## src/rtl/sram512x8_arbiter.sv

```systemverilog
// rtl/sram512x8_arbiter.sv - two-port req/gnt arbiter owning an SRAM1RW512x8 macro, with post-reset clear
// Optional build macro: SRAM_ARB_FIXED_PRIO_EN (port 0 always wins; default is round-robin)
module sram512x8_arbiter #(
    parameter int                ADDR_W     = 9,
    parameter int                DATA_W     = 8,
    parameter logic [DATA_W-1:0] INIT_VALUE = 8'h00,
    parameter bit                INIT_EN    = 1'b1
) (
    input  logic              clk,
    input  logic              rst_n,
    input  logic              p0_req,
    input  logic              p0_we,
    input  logic [ADDR_W-1:0] p0_addr,
    input  logic [DATA_W-1:0] p0_wdata,
    output logic              p0_gnt,
    output logic              p0_rvalid,
    input  logic              p1_req,
    input  logic              p1_we,
    input  logic [ADDR_W-1:0] p1_addr,
    input  logic [DATA_W-1:0] p1_wdata,
    output logic              p1_gnt,
    output logic              p1_rvalid,
    output logic [DATA_W-1:0] rdata,
    output logic              init_done,
    output logic              sram_ce,
    output logic              sram_csb,
    output logic              sram_web,
    output logic              sram_oeb,
    output logic [ADDR_W-1:0] sram_a,
    output logic [DATA_W-1:0] sram_i,
    input  logic [DATA_W-1:0] sram_o
);

    localparam logic [ADDR_W-1:0] LAST_ADDR = {ADDR_W{1'b1}};

    typedef enum logic [1:0] {
        ST_INIT,
        ST_IDLE,
        ST_ISSUE,
        ST_CAPTURE
    } state_t;

    state_t            state_q;
    logic [ADDR_W-1:0] cnt_q;
    logic [ADDR_W-1:0] addr_q;
    logic [DATA_W-1:0] wdata_q;
    logic [DATA_W-1:0] rdata_q;
    logic              we_q;
    logic              owner_q;
    logic              p0_rvalid_q;
    logic              p1_rvalid_q;
    logic              init_done_q;

    logic              sel_we_d;
    logic [ADDR_W-1:0] sel_addr_d;
    logic [DATA_W-1:0] sel_wdata_d;

`ifndef SRAM_ARB_FIXED_PRIO_EN
    logic              rr_last_q;
`endif

    // The macro is clocked directly from the arbiter clock
    assign sram_ce   = clk;
    assign rdata     = rdata_q;
    assign init_done = init_done_q;
    assign p0_rvalid = p0_rvalid_q;
    assign p1_rvalid = p1_rvalid_q;

    // Grant one requester while idle; gated by rst_n so no grant shows during reset
    always_comb begin
        p0_gnt = 1'b0;
        p1_gnt = 1'b0;
        if (rst_n && state_q == ST_IDLE) begin
`ifdef SRAM_ARB_FIXED_PRIO_EN
            p0_gnt = p0_req;
            p1_gnt = p1_req & ~p0_req;
`else
            if (p0_req && p1_req) begin
                p0_gnt = rr_last_q;
                p1_gnt = ~rr_last_q;
            end else begin
                p0_gnt = p0_req;
                p1_gnt = p1_req;
            end
`endif
        end
    end

    // Pick the winning port's command fields for registration
    always_comb begin
        sel_we_d    = p0_we;
        sel_addr_d  = p0_addr;
        sel_wdata_d = p0_wdata;
        if (p1_gnt) begin
            sel_we_d    = p1_we;
            sel_addr_d  = p1_addr;
            sel_wdata_d = p1_wdata;
        end
    end

`ifndef SRAM_ARB_FIXED_PRIO_EN
    // Remember the last winner so the next tie goes to the other port
    always_ff @(posedge clk or negedge rst_n) begin
        if (!rst_n) begin
            rr_last_q <= 1'b1;
        end else if (p0_gnt || p1_gnt) begin
            rr_last_q <= p1_gnt;
        end
    end
`endif

    // Main sequencer: clear the array, then run one access at a time
    always_ff @(posedge clk or negedge rst_n) begin
        if (!rst_n) begin
            state_q     <= INIT_EN ? ST_INIT : ST_IDLE;
            cnt_q       <= '0;
            addr_q      <= '0;
            wdata_q     <= '0;
            rdata_q     <= '0;
            we_q        <= 1'b0;
            owner_q     <= 1'b0;
            p0_rvalid_q <= 1'b0;
            p1_rvalid_q <= 1'b0;
            init_done_q <= 1'b0;
        end else begin
            p0_rvalid_q <= 1'b0;
            p1_rvalid_q <= 1'b0;
            case (state_q)
                ST_INIT: begin
                    if (cnt_q == LAST_ADDR) begin
                        state_q     <= ST_IDLE;
                        init_done_q <= 1'b1;
                    end else begin
                        cnt_q <= cnt_q + 1'b1;
                    end
                end
                ST_IDLE: begin
                    init_done_q <= 1'b1;
                    if (p0_gnt || p1_gnt) begin
                        owner_q <= p1_gnt;
                        we_q    <= sel_we_d;
                        addr_q  <= sel_addr_d;
                        wdata_q <= sel_wdata_d;
                        state_q <= ST_ISSUE;
                    end
                end
                ST_ISSUE: begin
                    state_q <= we_q ? ST_IDLE : ST_CAPTURE;
                end
                ST_CAPTURE: begin
                    rdata_q     <= sram_o;
                    p0_rvalid_q <= ~owner_q;
                    p1_rvalid_q <= owner_q;
                    state_q     <= ST_IDLE;
                end
                default: state_q <= ST_IDLE;
            endcase
        end
    end

    // Macro pins follow the registered state; the clear writes start in the first cycle after reset release
    always_comb begin
        sram_csb = 1'b1;
        sram_web = 1'b1;
        sram_oeb = 1'b1;
        sram_a   = addr_q;
        sram_i   = wdata_q;
        case (state_q)
            ST_INIT: begin
                if (rst_n) begin
                    sram_csb = 1'b0;
                    sram_web = 1'b0;
                    sram_a   = cnt_q;
                    sram_i   = INIT_VALUE;
                end
            end
            ST_ISSUE: begin
                sram_csb = 1'b0;
                sram_web = ~we_q;
                sram_oeb = we_q;
            end
            ST_CAPTURE: begin
                sram_oeb = 1'b0;
            end
            default: begin
                sram_csb = 1'b1;
            end
        endcase
    end

endmodule

```

## config.mk

```make
export PLATFORM = asap7
export DESIGN_NAME = sram512x8_arbiter
export DESIGN_NICKNAME = d
export VERILOG_FILES = /design/src/rtl/sram512x8_arbiter.sv
export SDC_FILE = /design/constraint.sdc
export NUM_CORES = 1
export LEC_CHECK = 0
export BUFFER_PORTS_ARGS = -buffer_cell BUFx2_ASAP7_75t_R
export CAP_MARGIN = 10
export CELL_PAD_IN_SITES_DETAIL_PLACEMENT = 2
export CELL_PAD_IN_SITES_GLOBAL_PLACEMENT = 2
export CORE_ASPECT_RATIO = 1.1
export CORE_MARGIN = 2
export CORE_UTILIZATION = 35
export CORNER = BC
export CTS_CLUSTER_SIZE = 12
export DETAILED_ROUTE_END_ITERATION = 16
export GPL_TIMING_DRIVEN = 0
export PLACE_DENSITY_LB_ADDON = 0.2
export SLEW_MARGIN = 20
export SYNTH_ARGS = -nofsm -noshare
export SYNTH_HDL_FRONTEND = slang
export SYNTH_SLANG_ARGS = --single-unit
```

## constraint.sdc

```tcl
# times in ps, capacitances in fF
create_clock -name clk -period 372 [get_ports clk]
set_input_delay 55.8 -clock clk [delete_from_list [all_inputs] [get_ports clk]]
set_output_delay 55.8 -clock clk [all_outputs]
set_load 3 [all_outputs]
```

## asap7_excerpts/config.mk

```make
# Some lines of asap7/config.mk
# The design's config.mk overrides what is set with ?=.
export DONT_USE_CELLS          = *x1p*_ASAP7* *xp*_ASAP7*
export DONT_USE_CELLS          += SDF* ICG*
export IO_PLACER_H             ?= M4
export IO_PLACER_V             ?= M5
export PLACE_DENSITY ?= 0.60
export MIN_ROUTING_LAYER       ?= M2
export MIN_CLK_ROUTING_LAYER   ?= M4
export MAX_ROUTING_LAYER       ?= M7
```

## asap7_excerpts/tech.lef

```lef
# Some lines of asap7/lef/asap7_tech_1x_201209.lef
LAYER M2
  TYPE ROUTING ;
  DIRECTION HORIZONTAL ;
  WIDTH 0.018 ;
  PITCH 0.045 0.036 ;
END M2
LAYER M3
  TYPE ROUTING ;
  DIRECTION VERTICAL ;
  PITCH 0.036 ;
  WIDTH 0.018 ;
END M3
LAYER M4
  TYPE ROUTING ;
  DIRECTION HORIZONTAL ;
  PITCH 0.048 ;
  WIDTH 0.024 ;
END M4
LAYER M5
  TYPE ROUTING ;
  DIRECTION VERTICAL ;
  PITCH 0.048 ;
  WIDTH 0.024 ;
END M5
LAYER M6
  TYPE ROUTING ;
  DIRECTION HORIZONTAL ;
  PITCH 0.064 ;
  WIDTH 0.032 ;
END M6
LAYER M7
  TYPE ROUTING ;
  DIRECTION VERTICAL ;
  PITCH 0.064 ;
  WIDTH 0.032 ;
  TYPE ROUTING ;
  DIRECTION VERTICAL ;
END M7
# Some lines of asap7/lef/asap7sc7p5t_28_R_1x_220121a.lef
SITE asap7sc7p5t
  CLASS CORE ;
  SIZE 0.054 BY 0.270 ;
END asap7sc7p5t
```

## asap7_excerpts/setRC.tcl

```tcl
# Some lines of asap7/setRC.tcl
# kohm/um and fF/um, for estimates until the routed wires are extracted.
set_layer_rc -layer M2 -resistance 4.62311E-02 -capacitance 1.84542E-01
set_layer_rc -layer M3 -resistance 3.63251E-02 -capacitance 1.53955E-01
set_layer_rc -layer M4 -resistance 2.03083E-02 -capacitance 1.89434E-01
set_layer_rc -layer M5 -resistance 1.93005E-02 -capacitance 1.71593E-01
set_layer_rc -layer M6 -resistance 1.18619E-02 -capacitance 1.76146E-01
set_layer_rc -layer M7 -resistance 1.25311E-02 -capacitance 1.47030E-01
set_wire_rc -signal -resistance 3.23151E-02 -capacitance 1.73323E-01
set_wire_rc -clock -resistance 5.13971E-02 -capacitance 1.44549E-01
```

## asap7_excerpts/cells.lib

```liberty
/* Excerpt of the cell library that the flow read, with its values unchanged. Cells: for some kinds
   of gate, the type with the most instances after synthesis (run 1). The tables are samples, cut to
   their first index points. Units and nominal conditions, the same in each file, are given once.
   Everything else is left out. */
/* asap7/lib/NLDM/asap7sc7p5t_INVBUF_RVT_FF_nldm_220122.lib.gz */
library (asap7sc7p5t_INVBUF_RVT_FF_nldm_211120) {
  delay_model : table_lookup;
  capacitive_load_unit (1,ff);
  leakage_power_unit : "1pW";
  time_unit : "1ps";
  voltage_unit : "1V";
  nom_temperature : 0;
  nom_voltage : 0.77;
  operating_conditions (PVT_0P77V_0C) {
    process : 1;
    temperature : 0;
    voltage : 0.77;
  }
  cell (INVx1_ASAP7_75t_R) {
    area : 0.04374;
    leakage_power () {
      value : 32.6162;
    }
    pin (Y) {
      direction : output;
      function : "!A";
    }
    pin (A) {
      direction : input;
      capacitance : 0.683716;
    }
  }
}
/* asap7/lib/NLDM/asap7sc7p5t_OA_RVT_FF_nldm_211120.lib.gz */
library (asap7sc7p5t_OA_RVT_FF_nldm_211120) {
  cell (OA22x2_ASAP7_75t_R) {
    area : 0.1458;
    leakage_power () {
      value : 128.565;
    }
    pin (Y) {
      direction : output;
      function : "(A1 * B1) + (A1 * B2) + (A2 * B1) + (A2 * B2)";
    }
    pin (A1) {
      direction : input;
      capacitance : 0.610814;
    }
    pin (A2) {
      direction : input;
      capacitance : 0.649591;
    }
    pin (B1) {
      direction : input;
      capacitance : 0.563203;
    }
    pin (B2) {
      direction : input;
      capacitance : 0.618206;
    }
  }
}
/* asap7/lib/NLDM/asap7sc7p5t_SIMPLE_RVT_FF_nldm_211120.lib.gz */
library (asap7sc7p5t_SIMPLE_RVT_FF_nldm_250407) {
  cell (NOR2x1_ASAP7_75t_R) {
    area : 0.08748;
    cell_leakage_power : 45.8729;
    leakage_power () {
      value : 45.8729;
    }
    pin (Y) {
      direction : output;
      function : "(!A * !B)";
    }
    pin (A) {
      direction : input;
      capacitance : 1.08944;
    }
    pin (B) {
      direction : input;
      capacitance : 1.10419;
    }
  }
}
/* asap7/lib/NLDM/asap7sc7p5t_SEQ_RVT_FF_nldm_220123.lib */
library (asap7sc7p5t_SEQ_RVT_FF_nldm_220123) {
  power_lut_template (passive_power_template_7x1) {
    variable_1 : input_transition_time;
  }
  cell (DFFASRHQNx1_ASAP7_75t_R) {
    area : 0.37908;
    leakage_power () {
      value : 190.671;
    }
    pin (QN) {
      direction : output;
      function : "IQN";
    }
    pin (CLK) {
      direction : input;
      capacitance : 0.503152;
      internal_power () {
        when : "(!D * !RESETN * !SETN * !QN)";
        rise_power (passive_power_template_7x1) {
          index_1 ("5, 10, 20");
          values ( \
            "0.3345, 0.32966, 0.324972" \
          );
        }
      }
    }
    pin (D) {
      direction : input;
      capacitance : 0.623429;
    }
    pin (RESETN) {
      direction : input;
      capacitance : 0.802909;
    }
    pin (SETN) {
      direction : input;
      capacitance : 1.16446;
    }
    ff (IQN,IQNN) {
      clear : "!SETN";
      clocked_on : "CLK";
      next_state : "!D";
      preset : "!RESETN";
    }
  }
}
```

Use of the excerpt's cells after synthesis (run 1):

Instances and area
* DFFASRHQNx1: count 42, area of all instances 15.921 sq um
* NOR2x1: count 36, area of all instances 3.149 sq um
* INVx1: count 21, area of all instances 0.919 sq um
* OA22x2: count 16, area of all instances 2.333 sq um
* other types (25): count 113, area of all instances 11.912 sq um
* all cells: count 228, area of all instances 34.234 sq um

==> impl_metrics.tcl, run 1 <==
set metrics [dict create \
    ys_top_cells_by_area "DFFASRHQNx1 47%, NOR2x1 9.2%, OA22x2 6.8%" \
    mostFrequentLayoutCells "99 x BUFx2, 42 x DFFASRHQNx1, 42 x TIEHIx1" \
    grt_setup_unrepaired "no" \
    total_power_uw 1032 \
    hold_viol 0 \
    grt_use_m4 0.03539 \
    drv_cap 0 \
    grt.overflow.total 0 \
    cts_setup_buffers 0 \
    gp_congestion 0.5482 \
    ctsHoldBuffers 0 \
    diodes 0 \
    netlist.area_leader.share 0.4651 \
    yosys.area.top_type "DFFASRHQNx1" \
    drc 0 \
    crit_type "in -> out" \
    nNetsFinal 408 \
    seq_area_um2 15.92 \
    grt_max_degree 48 \
    routedWlPerCell_um 2.209 \
    hold_class "in -> reg" \
    synth.distinct_cells 29 \
    fin_crit_sh 0.8521 \
    fp.dieW_um 13.43 \
    final_common_cell "BUFx2" \
    die_h_um 14.37 \
    ios 82 \
    dp_hpwl_um 746.8 \
    clock_latency_ps 52 \
    design_area_um2 45.15 \
    cp.required_ps 316 \
    fin_tns_setup_ps 0 \
    start_kind "input pin" \
    yosysSeqAreaShare 0.4651 \
    max_clock_freq_ghz 3.155 \
    drtIter0Drc 38 \
    num_rows 37 \
    via_per_inst 6.147 \
    grt-busiest-layer "M3" \
    syn_area_um2 34.23 \
    p_leak_uw 0.02094 \
    area_delta_synth_final_pct 31.90 \
    grtUsageTotal 0.06024 \
    timing.hold.ws_ps 13.88 \
    placed_area_um2 44.09 \
    dieArea_um2 193.0 \
    first_pass_iters 2 \
    worst_ir_drop_vdd_mv 3.887 \
    status "finished clean" \
    drv_slew 0 \
    final_antenna_net_count 0 \
    initial_core_util 0.3668 \
    use_m2 0.1137 \
    syn_inst 228 \
    synth_warnings 1 \
    drive_gt1_frac 0.4294 \
    maxSlewHeadroom 0.4534 \
    io_buffers 81 \
    vias 2674 \
    setup_viol 0 \
    wirelength_um 961 \
    arrival_ps 261 \
    crit_fanout 47 \
    cts_resized 0 \
    first_global_vias 2755 \
    fin_worst_skew_ps 4.213 \
    multiInputGateArea_um2 15.94 \
    synth_area_per_cell_um2 0.1501 \
    tightest_slew_ps 174.9 \
    ys_seq_elements 42 \
    core_um2 93.33 \
    cts_tree "done" \
    path_clk_slew_ps 28 \
    min_period_ps 317.0 \
    nFillCells 647 \
    p_per_area_nw_per_um2 22850 \
    use_m3 0.1165 \
    cp-end-kind "output port" \
    grt_pass1_wl_um 1470 \
]
## layout make-up
cell class	count	area share
multi-input cells	147	0.3529
flip-flops and latches	42	0.3526
repair buffers	80	0.1292
well taps	74	0.04779
tie cells	42	0.04068
plain buffers	15	0.02874
clock buffers	12	0.02519
inverters	23	0.02293
## layer usage
| layer | wire (um) | vias to the layer above | share of wire |
|---|---|---|---|
| M1 | - | 996 | - |
| M2 | 329 | 1461 | 0.34 |
| M3 | 449 | 166 | 0.47 |
| M4 | 110 | 51 | 0.11 |
| M5 | 71 | 0 | 0.074 |
| M6 | 0 | 0 | 0 |
| M7 | 0 | - | 0 |
## stage by stage
| step | worst slack [ps] | std cells | utilization |
|---|---|---|---|
| 6_report | 55.03 | 435 | 0.4838 |
| 5_1_grt | 44.00 | 435 | 0.4838 |
| 4_1_cts | 55.27 | 435 | 0.4838 |
| 3_5_place_dp | 55.41 | 424 | 0.4724 |
| 3_3_place_gp | 55.98 | 424 | 0.4724 |
| 2_1_floorplan | 116.1 | 269 | - |
## flip-flops by register name, indices dropped and copies added (netlist names)
name	flops
rr_last_q	1
wdata_q	8
addr_q	9
rdata	8
p1_rvalid	1
owner_q	1
state_q	2
p0_rvalid	1
init_done	1
we_q	1
cnt_q	9
## power by group
part / internal (uW) / switching, uW
clock network: 69.6 / 65.9
registers: 281 / 77.1
logic: 263 / 275
## worst paths after layout
kind | from | end | slack (ps) | depth (start not counted)
worst max-delay path | rst_n | sram_a[8] | 55 | 7
worst min-delay path | sram_o[5] | rdata[5] | 14 | 2
worst max register to register | cnt_q[0] | cnt_q[6] | 166 | 4
worst min register to register | init_done | init_done | 38 | 1
max in group asynchronous | rst_n | rr_last_q | 276 | 1
min in group asynchronous | rst_n | cnt_q[1] | 28 | 1
## cell usage after synthesis
cell	count
BUFx6f	2
AOI21x1	8
AOI211x1	1
NOR3x1	1
OR2x2	5
INVx1	21
AO32x1	2
BUFx2	9
TIEHIx1	1
XOR2x2	1
OR4x2	1
AOI22x1	3
OA22x2	16
NOR2x1	36
OR3x1	5
AO21x1	10
DFFASRHQNx1	42
AND2x2	11
AND3x1	2
AND5x2	1
NAND2x1	7
OA21x2	6
BUFx3	4
INVx2	2
OR3x2	3
NAND2x2	2
AO22x1	16
OR4x1	2
OAI21x1	8
## cells by family (layout without fill, tap and decap cells)
| family | after synthesis | after routing | synth area share |
|---|---|---|---|
| buffers and inverters | 38 | 130 | 0.06814 |
| AND/OR/NAND/NOR | 76 | 76 | 0.2087 |
| AO/OA/AOI/OAI | 70 | 70 | 0.2521 |
| other | 1 | 42 | 0.001278 |
| flip-flops | 42 | 42 | 0.4651 |
| XOR/XNOR | 1 | 1 | 0.004685 |
## critical path, stage by stage
cell     delay, ps
BUFx2           51
AND3x1          32
BUFx2           21
BUFx2           31
NAND2x1         13
OA21x2          17
BUFx2           17
(Power assumes the default switching activity.)
==> run 2: changes to the inputs <==
--- a/config.mk
+++ b/config.mk
@@ -7,7 +7,7 @@
 export LEC_CHECK = 0
 export BUFFER_PORTS_ARGS = -buffer_cell BUFx2_ASAP7_75t_R
 export CAP_MARGIN = 10
-export CELL_PAD_IN_SITES_DETAIL_PLACEMENT = 2
+export CELL_PAD_IN_SITES_DETAIL_PLACEMENT = 0
 export CELL_PAD_IN_SITES_GLOBAL_PLACEMENT = 2
 export CORE_ASPECT_RATIO = 1.1
 export CORE_MARGIN = 2
@@ -17,7 +17,6 @@
 export DETAILED_ROUTE_END_ITERATION = 16
 export GPL_TIMING_DRIVEN = 0
 export PLACE_DENSITY_LB_ADDON = 0.2
-export SLEW_MARGIN = 20
 export SYNTH_ARGS = -nofsm -noshare
 export SYNTH_HDL_FRONTEND = slang
 export SYNTH_SLANG_ARGS = --single-unit
==> run 2 against run 1 <==
  * Routed wire length down 9.1%
  * Clock power increased by 5%
  * Sequential share of layout area about the same
  * Sequential power about the same
  * Via count fell by 2.5%
  * Clock-buffer cell count decreased by 1
  * Total power barely moved
  * Combinational power is 0.7% lower
  * Sequential cell count did not move
  * Register-to-register slack lost 2 ps
  * Critical path depth did not move
  * Clock skew down 0.80 ps
  * Largest power group unchanged
==> impl_metrics.tcl, run 2 (synthesis results as in run 1) <==
set metrics [dict create \
    path_clk_slew_ps 29 \
    drive_gt1_frac 0.4294 \
    mostFrequentLayoutCells "98 x BUFx2, 42 x DFFASRHQNx1, 42 x TIEHIx1" \
    first_global_vias 2571 \
    placed_area_um2 44.09 \
    multiInputGateArea_um2 15.94 \
    fp.dieW_um 13.43 \
    diodes 0 \
    initial_core_util 0.3668 \
    num_rows 37 \
    setup_viol 0 \
    maxSlewHeadroom 0.4755 \
    min_period_ps 316.7 \
    p_per_area_nw_per_um2 22840 \
    ctsHoldBuffers 0 \
    core_um2 93.33 \
    start_kind "input pin" \
    drv_cap 0 \
    hold_viol 0 \
    pre_cts_ws_ps 56.76 \
    fin_crit_sh 0.8514 \
    startpoint "rst_n" \
    worst_slack_ps 55.27 \
    fin_tns_setup_ps 0 \
    r2r_slack_ps 164 \
    cts_tree "done" \
    utilization 0.4845 \
    cp-end-kind "output port" \
    design_area_um2 45.21 \
    dieArea_um2 193.0 \
    vias 2607 \
    reg2reg_to "cnt_q[6]" \
    via_per_inst 5.993 \
    ios 82 \
    seq_area_um2 15.92 \
    fin_worst_skew_ps 3.416 \
    crit_type "in -> out" \
    io_buffers 81 \
    p_leak_uw 0.02102 \
    nFillCells 545 \
    gp_congestion 0.5482 \
    tightest_slew_ps 167.9 \
    grt.overflow.total 0 \
    grt_pass1_wl_um 1354 \
    crit_fanout 47 \
    worst_ir_drop_vdd_mv 4.241 \
    nNetsFinal 408 \
    wirelength_um 874 \
    dp_cells 424 \
    routedWlPerCell_um 2.009 \
    clock_latency_ps 52 \
    crit_end "sram_a[8]" \
    reg_top3 "addr_q (9), cnt_q (9)" \
    arrival_ps 261 \
    max_clock_freq_ghz 3.157 \
    final_antenna_net_count 0 \
    final_common_cell "BUFx2" \
    rr_startpoint "cnt_q[0]" \
    hold_class "in -> reg" \
    drtIter0Drc 39 \
    grt_setup_unrepaired "no" \
    grtUsageTotal 0.05550 \
    cp.required_ps 316 \
    drv_slew 0 \
    ff2ff_path_depth 4 \
    cts_resized 0 \
    dp_hpwl_um 662.3 \
    first_pass_iters 4 \
    drc 0 \
    status "finished clean" \
    die_h_um 14.37 \
    grt_max_degree 48 \
    area_delta_synth_final_pct 32.07 \
    stdcell_count 435 \
    cts_setup_buffers 0 \
]
## run 2: cell types whose count changed in the layout (fill, tap and decap cells not counted)
cell and delta:
BUFx12 +1, BUFx2 -1, BUFx8 -1, INVx3 +1
## run 2: area by class of cell
| class | instances | area share |
|---|---|---|
| buffer | 15 | 0.02870 |
| clock buffer | 11 | 0.02483 |
| clock inverter | 1 | 0.001612 |
| inverter | 23 | 0.02290 |
| multi-input combinational | 147 | 0.3525 |
| sequential | 42 | 0.3521 |
| tap | 74 | 0.04773 |
| tie | 42 | 0.04063 |
| timing repair buffer | 80 | 0.1290 |
## run 2: worst max-delay path, stage by stage
cell	delay, ps
BUFx2	52
AND3x1	31
BUFx2	22
BUFx2	31
NAND2x1	13
OA21x2	17
BUFx2	17
## run 2: per-layer routing
| metal | track usage | wire length, um |
|---|---|---|
| M6 | 0 | 0 |
| M5 | 0.03050 | 70 |
| M3 | 0.09783 | 379 |
| M2 | 0.1138 | 317 |
| M4 | 0.03374 | 106 |
| M7 | 0 | 0 |
## run 2: worst min path at each step
stage                end  slack [ps]  depth (start not counted)      start
5_1_grt         rdata[1]          10                          2  sram_o[1]
6_report        rdata[1]          13                          2  sram_o[1]
3_5_place_dp   init_done          37                          1  init_done
3_3_place_gp   init_done          37                          1  init_done
4_1_cts         rdata[5]          11                          2  sram_o[5]
2_1_floorplan  rr_last_q          30                          0      rst_n
## run 2: per-stage QoR
stage / total power (uW) / hold slack [ps]
finish: 1033 / 12.61
CTS: 1044 / 10.93
detailed placement: 915.8 / 37.21
global placement: 913.2 / 37.24
global route: 1074 / 9.501
floorplan: 773.2 / 30.01
## run 2: where the power goes
| part | switching [uW] | internal [uW] | total (uW) |
|---|---|---|---|
| Clock | 68.5 | 74.0 | 142 |
| Combinational | 271 | 263 | 534 |
| Sequential | 75.2 | 281 | 356 |
| Total | 415 | 618 | 1030 |
==> run 3: changes to the inputs <==
--- a/config.mk
+++ b/config.mk
@@ -5,6 +5,7 @@
 export SDC_FILE = /design/constraint.sdc
 export NUM_CORES = 1
 export LEC_CHECK = 0
+export ABC_AREA = 1
 export BUFFER_PORTS_ARGS = -buffer_cell BUFx2_ASAP7_75t_R
 export CAP_MARGIN = 10
 export CELL_PAD_IN_SITES_DETAIL_PLACEMENT = 0
==> run 3 against run 2 <==
  * Routed wire length is 4.1% lower
  * Fmax grew 2.6%
  * Clock skew is 0.25 ps higher
  * Die area rose by 4.6%
  * Synthesized cell count grew 13%
  * Utilization shrank 1.8 points
  * Critical path depth shrank 2
  * Worst setup slack better by 8.1 ps
  * First-iteration DRC count is 21% higher
  * Worst hold slack worse by 1.5 ps
  * Sequential power shrank 7.0%
  * Design area is 4.9% higher
  * Critical path type unchanged
  * Critical endpoint is now p0_gnt
==> impl_metrics.tcl, run 3 <==
set metrics [dict create \
    grtUsageTotal 0.05171 \
    final_common_cell "BUFx2" \
    reg2reg_to "cnt_q[4]" \
    drc 0 \
    drv_cap 0 \
    grt_pass1_wl_um 1322 \
    first_global_vias 2550 \
    wirelength_um 838 \
    synth_most_common_cell "INVx1" \
    path_clk_slew_ps 32 \
    crit_fanout 45 \
    nNetsFinal 438 \
    synth_area_per_cell_um2 0.1413 \
    worst_slack_ps 63.37 \
    ff2ff_path_depth 7 \
    clock_latency_ps 54 \
    synth_warnings 1 \
    netlist.area_leader.share 0.4366 \
    routedWlPerCell_um 1.787 \
    wl_m2_um 305 \
    num_rows 39 \
    setup_viol 0 \
    fin_worst_skew_ps 3.664 \
    initial_core_util 0.3583 \
    design_area_um2 47.44 \
    gp_congestion 0.5584 \
    hold_depth 3 \
    startpoint "rst_n" \
    fin_crit_sh 0.8296 \
    max_clock_freq_ghz 3.240 \
    ios 82 \
    core_um2 101.8 \
    hold_viol 0 \
    crit_type "in -> out" \
    syn_area_um2 36.47 \
    dp_hpwl_um 651.6 \
    min_from "p0_wdata[5]" \
    worst_ir_drop_vdd_mv 5.039 \
    die_h_um 14.71 \
    pre_cts_ws_ps 64.45 \
    drtIter0Drc 47 \
    min_to "wdata_q[5]" \
    arrival_ps 253 \
    status "finished clean" \
    use_m2 0.1003 \
    synth_commonest_cells "44 x INVx1, 42 x DFFASRHQNx1, 24 x NOR2x1" \
    total_power_uw 1007 \
    dieArea_um2 201.9 \
    min_period_ps 308.6 \
    area_delta_synth_final_pct 30.11 \
    nFillCells 613 \
    start_kind "input pin" \
    reg_top3 "addr_q (9), cnt_q (9)" \
    cts_resized 0 \
    grt_max_degree 46 \
    placed_area_um2 46.44 \
    drive_gt1_frac 0.3785 \
    cts_tree "done" \
    p_per_area_nw_per_um2 21220 \
    first_pass_iters 2 \
    final_antenna_net_count 0 \
    synth.distinct_cells 22 \
    drv_slew 0 \
    syn_inst 258 \
    cp-end-kind "output port" \
    grt_setup_unrepaired "no" \
    fp.dieW_um 13.73 \
    vias 2600 \
    ys.flop_type "DFFASRHQNx1" \
    ys_top_cells_by_area "DFFASRHQNx1 44%, OAI22x1 7.2%, AOI21x1 6.7%" \
    cp.required_ps 316 \
    yosysSeqAreaShare 0.4366 \
    timing.hold.ws_ps 11.09 \
    fin_tns_setup_ps 0 \
    p_leak_uw 0.02350 \
    mostFrequentLayoutCells "92 x BUFx2, 44 x INVx1, 42 x DFFASRHQNx1, 42 x TIEHIx1, 24 x NOR2x1" \
    ys_seq_elements 42 \
    io_buffers 81 \
    yosys.area.top_type "DFFASRHQNx1" \
    maxSlewHeadroom 0.4723 \
    tightest_slew_ps 168.9 \
    cts_setup_buffers 0 \
    ctsHoldBuffers 0 \
    grt.overflow.total 0 \
    r2r_slack_ps 178 \
    diodes 0 \
    wl_m4_um 87 \
    rr_startpoint "cnt_q[1]" \
    hold_class "in -> reg" \
    via_per_inst 5.544 \
    grt-busiest-layer "M2" \
    wl_m3_um 386 \
    grt_use_m4 0.03310 \
    use_m3 0.09860 \
    async_flop_share 1.000 \
]
## run 3: cell count changes in the layout (fill, tap and decap cells not counted), moves of 6 or more
cell | before | now
AND2x2 | 11 | 20
AND3x1 | 2 | 10
AO21x1 | 10 | 23
AO22x1 | 16 | 0
AOI21x1 | 8 | 21
BUFx2 | 98 | 92
INVx1 | 21 | 44
NOR2x1 | 36 | 24
NOR2x2 | 0 | 6
OA22x2 | 16 | 0
OAI22x1 | 0 | 18
XOR2x2 | 1 | 7
## run 3: cell families (layout without fill, tap and decap cells)
group | after synthesis | after routing | share of synthesized area
flops | 42 | 42 | 0.4366
compound gates | 72 | 72 | 0.2259
xor+xnor | 7 | 7 | 0.03079
buf+inv | 60 | 152 | 0.1020
other cells | 1 | 42 | 0.001200
simple gates | 76 | 76 | 0.2035
## run 3: through the flow
stage | instances | util
4_1_cts | 469 | 0.4661
5_1_grt | 469 | 0.4661
6_report | 469 | 0.4661
3_5_place_dp | 458 | 0.4562
2_1_floorplan | 299 | -
3_3_place_gp | 458 | 0.4562
## run 3: worst max-delay path, cell delays in order
cell,delay (ps)
BUFx2,49
NAND2x2,43
NOR2x2,31
BUFx6f,26
BUFx2,20
## run 3: worst max path at each step
stage,to,cells past startpoint
2_1_floorplan,sram_ce,1
3_3_place_gp,sram_a[6],7
3_5_place_dp,sram_a[6],7
5_1_grt,p0_gnt,5
6_report,p0_gnt,5
4_1_cts,sram_a[6],7
## run 3: routing by layer
layer	part of all wire	up-vias
M1	-	1035
M2	0.36	1369
M3	0.46	142
M4	0.10	54
M5	0.069	0
M6	0	0
M7	0	-
## run 3: cell type report
cell class	instances	area (um^2)	share of cell area
plain buffers	14	1.677	0.03534
repair buffers	80	5.832	0.1229
tie cells	42	1.837	0.03872
clock inverters	2	0.1895	0.003995
flip-flops and latches	42	15.92	0.3356
well taps	78	2.274	0.04794
inverters	46	2.041	0.04302
multi-input cells	155	16.78	0.3537
clock buffers	10	0.8894	0.01875
## run 3: power by group
part / internal, uW / switching [uW] / total [uW]
combinational: 244 / 299 / 543
sequential: 266 / 65.3 / 331
clock: 58.6 / 73.6 / 132
total: 569 / 438 / 1010
